## src/rtl/hpu_bundle_pkg.sv

```systemverilog
// Shared types and saturating arithmetic helpers for the HPU bundling accumulator.
// The helpers work on 32-bit containers, so counter widths up to 32 bits are supported.
package hpu_bundle_pkg;

  typedef enum logic [0:0] {
    ST_ACC  = 1'b0,
    ST_DONE = 1'b1
  } state_t;

  // Signed +1 (dn=0) or -1 (dn=1) step clamped to a w-bit two's complement range.
  // Bit 32 of the result flags a clamp; bits [31:0] hold the stepped value.
  function automatic logic [32:0] sat_step(input logic [31:0] val, input logic dn,
                                           input int unsigned w);
    logic signed [31:0] s_val;
    logic signed [31:0] s_max;
    logic signed [31:0] s_min;
    s_val = signed'(val);
    s_max = signed'((32'd1 << (w - 1)) - 32'd1);
    s_min = ~s_max;
    if (dn) begin
      if (s_val == s_min) return {1'b1, val};
      else                return {1'b0, val - 32'd1};
    end else begin
      if (s_val == s_max) return {1'b1, val};
      else                return {1'b0, val + 32'd1};
    end
  endfunction

  // Unsigned increment that sticks at 2^w-1.
  function automatic logic [31:0] sat_inc(input logic [31:0] val, input int unsigned w);
    logic [31:0] mx;
    if (w >= 32) mx = '1;
    else         mx = (32'd1 << w) - 32'd1;
    return (val == mx) ? val : val + 32'd1;
  endfunction

endpackage

```

## src/rtl/bundle_counter_array_lane.sv

```systemverilog
// One saturating signed vote counter: +1 on a 0 bit, -1 on a 1 bit.
// sign reflects the value the counter will hold after this cycle's step.
module bundle_lane
  import hpu_bundle_pkg::*;
#(
  parameter int W = 16
) (
  input  logic clk,
  input  logic rst,
  input  logic step_en,
  input  logic bit_in,
  input  logic zero,
  output logic sign,
  output logic clamped
);

  logic [W-1:0] r_cnt;
  logic [32:0]  w_step;
  logic [32:0]  w_unused_step;
  logic [W-1:0] w_next;

  assign w_step        = sat_step(32'(signed'(r_cnt)), bit_in, W);
  assign w_unused_step = w_step;
  assign w_next        = step_en ? w_step[W-1:0] : r_cnt;
  assign sign          = w_next[W-1];
  assign clamped       = step_en & w_step[32];

  always_ff @(posedge clk or posedge rst) begin
    if (rst)       r_cnt <= '0;
    else if (zero) r_cnt <= '0;
    else           r_cnt <= w_next;
  end

endmodule

```

## src/rtl/bundle_counter_array.sv

```systemverilog
// D-lane majority bundler: accumulates beats until in_last, then holds the
// sign-bit vector, beat count and sticky clamp flag until the consumer takes them.
module bundle_counter_array
  import hpu_bundle_pkg::*;
#(
  parameter int D = 32,
  parameter int W = 16
) (
  input  logic         clk,
  input  logic         rst,
  input  logic         clear,
  input  logic         in_valid,
  output logic         in_ready,
  input  logic [D-1:0] in_vec,
  input  logic         in_last,
  output logic         out_valid,
  input  logic         out_ready,
  output logic [D-1:0] out_vec,
  output logic [W-1:0] n_count,
  output logic         sat
);

  state_t       r_state;
  logic [D-1:0] r_out_vec;
  logic [W-1:0] r_n_count;
  logic         r_sat;

  logic         w_accept;
  logic         w_release;
  logic         w_zero;
  logic [D-1:0] w_sign;
  logic [D-1:0] w_clamped;
  logic [31:0]  w_n_inc;
  logic [31:0]  w_unused_n_inc;

  // clear wins over everything, so a beat in the clear cycle is never accepted
  assign w_accept       = in_valid & (r_state == ST_ACC) & ~clear;
  assign w_release      = (r_state == ST_DONE) & out_ready;
  assign w_zero         = clear | w_release;
  assign w_n_inc        = sat_inc(32'(r_n_count), W);
  assign w_unused_n_inc = w_n_inc;

  generate
    for (genvar gi = 0; gi < D; gi++) begin : g_lane
      bundle_lane #(.W(W)) u_lane (
        .clk     (clk),
        .rst     (rst),
        .step_en (w_accept),
        .bit_in  (in_vec[gi]),
        .zero    (w_zero),
        .sign    (w_sign[gi]),
        .clamped (w_clamped[gi])
      );
    end
  endgenerate

  always_ff @(posedge clk or posedge rst) begin
    if (rst) begin
      r_state <= ST_ACC;
    end else if (clear) begin
      r_state <= ST_ACC;
    end else begin
      case (r_state)
        ST_ACC:  if (w_accept && in_last) r_state <= ST_DONE;
        ST_DONE: if (out_ready)           r_state <= ST_ACC;
        default: r_state <= ST_ACC;
      endcase
    end
  end

  always_ff @(posedge clk or posedge rst) begin
    if (rst)                       r_out_vec <= '0;
    else if (w_accept && in_last)  r_out_vec <= w_sign;
  end

  always_ff @(posedge clk or posedge rst) begin
    if (rst)           r_n_count <= '0;
    else if (w_zero)   r_n_count <= '0;
    else if (w_accept) r_n_count <= w_n_inc[W-1:0];
  end

  always_ff @(posedge clk or posedge rst) begin
    if (rst)                            r_sat <= 1'b0;
    else if (w_zero)                    r_sat <= 1'b0;
    else if (w_accept && |w_clamped)    r_sat <= 1'b1;
  end

  assign in_ready  = (r_state == ST_ACC);
  assign out_valid = (r_state == ST_DONE);
  assign out_vec   = r_out_vec;
  assign n_count   = r_n_count;
  assign sat       = r_sat;

endmodule
```

## config.mk

```make
export PLATFORM = asap7
export DESIGN_NAME = bundle_counter_array
export DESIGN_NICKNAME = d
export VERILOG_FILES = /design/src/rtl/hpu_bundle_pkg.sv /design/src/rtl/bundle_counter_array_lane.sv /design/src/rtl/bundle_counter_array.sv
export SDC_FILE = /design/constraint.sdc
export NUM_CORES = 2
export LEC_CHECK = 0
export ABC_AREA = 1
export BUFFER_PORTS_ARGS = -buffer_cell BUFx2_ASAP7_75t_R
export CORE_MARGIN = 0.75
export CORE_UTILIZATION = 35
export CORNER = BC
export CTS_CLUSTER_DIAMETER = 25
export DETAILED_ROUTE_END_ITERATION = 10
export SLEW_MARGIN = 0
export SYNTH_ARGS = -nofsm -noshare
export SYNTH_HDL_FRONTEND = slang
export SYNTH_SLANG_ARGS = --single-unit
```

## constraint.sdc

```tcl
# times in ps, capacitances in fF
create_clock -name clk -period 1040 [get_ports clk]
set_clock_uncertainty 15 [all_clocks]
set_input_delay 52 -clock clk [delete_from_list [all_inputs] [get_ports clk]]
set_output_delay 52 -clock clk [all_outputs]
set_load 2 [all_outputs]
```

Yosys cells after proc, flatten, opt, wreduce, memory -nomap -nowiden
Index checks and enable logic that the tools add are counted.
{"block": "word_totals", "out_inout_bits": 51, "ff_bits": 562}
{"block": "op_classes", "add_sub_neg": 65, "reduce_logical": 38, "eq_ne": 130, "muxes": 169, "bitwise_logic": 38}
{"cell": "33-bit two-way mux", "n": 96}
{"cell": "16-bit two-way mux", "n": 67}
{"cell": "16-bit == test, second input constant", "n": 65}
{"cell": "16-bit by 2-bit adder with 17-bit output, second input constant", "n": 32}
{"cell": "16-bit by 2-bit subtractor with 17-bit output, second input constant", "n": 32}
{"cell": "3-bit inequality test, second input constant", "n": 62}
{"cell": "3-bit AND reduction", "n": 32}
{"cell": "1-bit AND", "n": 35}
{"cell": "32-bit OR reduction", "n": 1}
{"cell": "16-bit by 1-bit adder with 16-bit output, second input constant", "n": 1}
{"cell": "3-bit by 2-bit inequality test with 1-bit output, second input constant", "n": 2}
{"cell": "1-bit two-way mux", "n": 5}
{"cell": "2-bit nonzero test", "n": 2}
{"cell": "1-bit logical AND", "n": 2}
{"cell": "2-bit by 1-bit inequality test with 1-bit output, second input constant", "n": 1}
{"cell": "1-bit inverter", "n": 2}
{"cell": "1-bit one-hot mux with 2 select lines", "n": 1}
{"cell": "2-bit AND reduction", "n": 1}
{"cell": "1-bit bitwise OR", "n": 1}

Logic depth before layout (Yosys ltp)
{"block": "depth", "depth_word": 8, "mapped_depth": 13, "depth_no_buf": 13}

Cells and area by module
Synthesis repeated with hierarchy kept, for this count alone.
{"block": "unflattened", "hier_cells": 7989, "area_unflattened_um2": 930.437}
{"mod": "bundle_lane", "seq_area_each_um2": 6.065, "area_per_inst_um2": 27.775, "cells_per_inst": 240, "n_inst": 32}
{"mod": "bundle_counter_array", "seq_area_each_um2": 18.954, "area_per_inst_um2": 41.640, "cells_per_inst": 309, "n_inst": 1}

Worst setup path after synthesis
Ideal clock, no wire load.
{"block": "synth_timing", "path_kind": "reg2reg", "startpoint": "register g_lane[0].u_lane.r_cnt[0]", "endpoint": "register g_lane[0].u_lane.r_cnt[11]", "stages_incl_launch_ff": 12, "slack_ps": 781.6, "setup_time_ps": 14.7, "path_buffers": 0, "period_less_slack_ps": 258.4, "arrival_time_ps": 228.7, "path_cell_list": "DFFASRHQNx1 -> NAND2x2 -> NOR2x2 -> NAND2x2 -> NOR2x1 -> NAND2x1 -> NAND2x1 -> NOR2x2 -> NOR2x2 -> INVx4 -> AO21x1 -> OA21x2"}
{"block": "synth_between", "elab_chain_cells": 5, "word_cells_on_any_way": 12}
{"element": "from (decl)", "line_no": "bundle_counter_array_lane.sv:17", "text": "logic [W-1:0] r_cnt;"}
{"element": "from (signal assigned)", "line_no": "bundle_counter_array_lane.sv:31", "text": "else r_cnt <= w_next;"}
{"element": "16-bit by 2-bit adder with 17-bit output / 16-bit by 2-bit subtractor with 17-bit output (equally long branches)", "line_no": "hpu_bundle_pkg.sv:25, hpu_bundle_pkg.sv:22"}
{"element": "33-bit two-way mux, on equally long branches", "line_no": "hpu_bundle_pkg.sv:24, hpu_bundle_pkg.sv:21"}
{"element": "33-bit two-way mux", "line_no": "hpu_bundle_pkg.sv:20", "text": "if (dn) begin"}
{"element": "16-bit two-way mux", "line_no": "bundle_counter_array_lane.sv:24", "text": "assign w_next = step_en ? w_step[W-1:0] : r_cnt;"}
{"element": "16-bit two-way mux", "line_no": "bundle_counter_array_lane.sv:30", "text": "else if (zero) r_cnt <= '0;"}
Several ways; a longest one is shown, not always the timed one. The select of a mux whose other input is x is not followed.
A chain may end at the register's enable or synchronous reset.

Final worst setup path
{"block": "layout_timing", "startpoint": "register r_state (netlist: out_valid)", "endpoint": "register g_lane[22].u_lane.r_cnt[2]"}
{"block": "layout_between", "elab_chain_cells": 5, "word_cells_on_any_way": 10}
{"element": "from (decl)", "line_no": "bundle_counter_array.sv:23", "text": "state_t r_state;"}
{"element": "from (signal assigned)", "line_no": "bundle_counter_array.sv:59", "text": "r_state <= ST_ACC;"}
{"element": "from (signal assigned)", "line_no": "bundle_counter_array.sv:61", "text": "r_state <= ST_ACC;"}
{"element": "from (signal assigned)", "line_no": "bundle_counter_array.sv:64", "text": "ST_ACC: if (w_accept && in_last) r_state <= ST_DONE;"}
{"element": "1-bit inverter"}
{"element": "1-bit AND (2 in a row)", "line_no": "bundle_counter_array.sv:37", "text": "assign w_accept = in_valid & (r_state == ST_ACC) & ~clear;"}
{"element": "2-bit nonzero test (no line)"}
{"element": "3-bit AND reduction (no line)"}
{"element": "to (signal assigned)", "line_no": "bundle_counter_array_lane.sv:31"}
{"element": "to (decl)", "line_no": "bundle_counter_array_lane.sv:17"}
Several ways; a longest one is shown, not always the timed one.

==> run summary <==
WL final: 14.7 mm
Critical path fanouts, max: 75
Area share of fa/ha/maj cells after synthesis: 0
Largest family of logic cells by synthesized area: simple AND/OR/NAND/NOR gates
Area growth syn-to-layout: 5.34%
Port bufs: 88
TritonCTS buffer count: 36
# fillers: 10146
Most common cell after layout, fill and taps aside: NOR2x1
Gr ovfl total: 0
Synth warnings: 1
Cell area after layout: 765 sq um
Diode count: 0
Vias in the first global route: 46509
Tmin final: 465 ps
Hpwl dp: 10.2 mm
Worst-path clk slew: 14 ps
RSZ-0062 raised after global routing: no
Clock tree buffer depth: 3
FF-to-FF End: g_lane[22].u_lane.r_cnt[2]
VDD IR max: 2.35 mV
Relative slew slack: 0.0650
Register bit count reported by yosys: 562
Pin count of the biggest net entering global routing: 111
Clk Tree Root Cell: BUFx16f
Rows: 168
Setup total negative slack: 0 ps
Final Hold Viols: 0
IO Pins: 89
Multi-input logic area: 452 sq um
Syn_area_per_cell: 0.121 sq um
Placed cell areas: 741 sq um
Complex-gate fraction of the synthesized area: 0.265
Vias: 51436
Syn Inst Count: 6011
Status: finished clean
Distinct cells, synth: 48
Setup bufs post-CTS: 0
CTS tree: done
Reg area: 213 sq um
Routed Antenna Nets: 0
Crit path DAT: 509 ps
WHS Path Cells: 4
Final #Nets: 6423
Drt via density: 7.53
Worst Max-Slew Pin Slew: 299 ps
Critical path launch point type: flop
Worst hold path startpoint: in_vec[15]
Share of cells above drive strength 1: 0.178
XOR/XNOR share of the synthesized area: 0.0587
Async S/R FF share, synth: 1.00
Initial core utilization: 0.352
R2R Path Start: out_valid
Max-slew violation count: 0
Max Fclk: 2.15 GHz
R2R cell count: 8
Die ar.: 2220 sq um
GRT Util Overall: 0.0783
Post-synth top flop: DFFASRHQNx1
Die span in x: 47.1 microns
Residual DRC: 0
GPL Wtd Cong: 0.553
DRT iter0 DRCs: 980
CP endpoint kind: flop
Final setup fails: 0
R2R Setup Slk: 575 ps
Most frequent cells in the layout: 858 x NOR2x1, 811 x NAND2x1, 657 x INVx1
Leak pwr: 402 nW
Power per cell area: 4370 nW/um^2
Synthesized area: 727 sq um
Global-route wire length before repair: 23.5 mm
Routed len/inst: 2.15 microns
CTS Sinks: 562
Clk Latency, worst-skew pair: 72 ps
Hold EP: g_lane[15].u_lane.r_cnt[1]
First-pass iteration count of the detailed router: 4
Core Region: 2060 sq um
Hold Crit Class: in2reg
Finished Core Util: 0.371
WS Path Type: reg2reg
Die H: 47.1 microns
CTS H-tree lvls: 2
Seq/Total Area, Yosys: 0.293
Simple-gate portion of the synthesized area: 0.298
Required @ worst endpoint: 1084 ps
Number of max-cap violations: 0
Tcrit/Tclk final: 0.447
-- kinds of logic (layout without fill, tap and decap cells) --
logic type | after synthesis | count (layout)
compound gates | 1738 | 1738
xor+xnor | 266 | 266
simple gates | 2368 | 2368
flops | 562 | 562
buf+inv | 1076 | 914
other cells | 1 | 562
-- where the power goes --
part	total (mW)	internal (mW)	leakage (nW)	switching, mW
sequential	0.911	0.697	58.5	0.214
clock	0.868	0.542	19.9	0.326
combinational	1.56	0.758	324	0.806
-- worst max-delay path: stages, from the launching register on --
cell and delay [ps]:
DFFASRHQNx1 50, AND3x4 34, BUFx3 39, BUFx6f 34, BUFx6f 38, OAI21x1 45
NAND2x2 51, NOR2x1 15, AO21x1 18
-- layer usage --
| layer | vias to the layer above | part of all wire | wire, microns | GRT usage |
|---|---|---|---|---|
| M7 | - | 0 | 0 | 0 |
| M4 | 139 | 0.065 | 957 | 0.00961 |
| M1 | 19899 | - | - | - |
| M6 | 0 | 0 | 0 | 0 |
| M5 | 0 | 0.014 | 209 | 0.00982 |
| M3 | 1904 | 0.50 | 7340 | 0.162 |
| M2 | 29494 | 0.42 | 6210 | 0.198 |
-- how the worst max path moves through the flow --
stage | from | to | slack (ps) | depth (start not counted)
detailed placement | clear | g_lane[5].u_lane.r_cnt[5] | 591 | 7
CTS | out_valid | g_lane[5].u_lane.r_cnt[5] | 590 | 7
global placement | clear | g_lane[5].u_lane.r_cnt[12] | 591 | 7
finish | out_valid | g_lane[22].u_lane.r_cnt[2] | 575 | 8
floorplan | rst | g_lane[0].u_lane.r_cnt[0] | 433 | 1
global route | out_valid | g_lane[3].u_lane.r_cnt[14] | 562 | 7
-- cell usage after synthesis (201+ instances only) --
cell type / count / area, sq um
OAI21x1: 351 / 40.9
AND2x2: 201 / 17.6
DFFASRHQNx1: 562 / 213
AO21x1: 503 / 44.0
XOR2x2: 239 / 38.3
OA21x2: 258 / 26.3
NAND2x1: 811 / 70.9
BUFx2: 286 / 20.8
AOI21x1: 206 / 24.0
INVx1: 658 / 28.8
AND3x1: 263 / 23.0
NOR2x1: 858 / 75.1
-- layout make-up --
cell class                      count  share of cell area
Timing Repair Buffer              165              0.0167
Clock buffer                       53              0.0245
Clock inverter                     10             0.00175
Sequential cell                   562               0.278
Inverter                          686              0.0401
Tap cell                          421              0.0160
Multi-Input combinational cell   4372               0.590
Tie cell                          562              0.0321
-- registers in the layout, indices dropped and copies added (netlist names) --
register             cells
out_vec                 32
out_valid                1
n_count                 16
sat                      1
g_lane.u_lane.r_cnt    512
-- through the flow --
step	total power [mW]	setup WS [ps]	cells	hold slack (ps)
CTS	3.36	590	6831	0.443
floorplan	2.39	433	6572	21.9
global placement	2.47	591	6711	23.3
finish	3.34	575	6831	14.6
detailed placement	2.48	591	6711	23.3
global route	3.47	562	6831	8.21
-- repair_timing --
action                                 CTS  global route
gates resized for setup                  0             0
endpoints found under the hold margin  185             0
hold buffers                            57             0
Note: power is estimated with default switching activity, not from simulation.
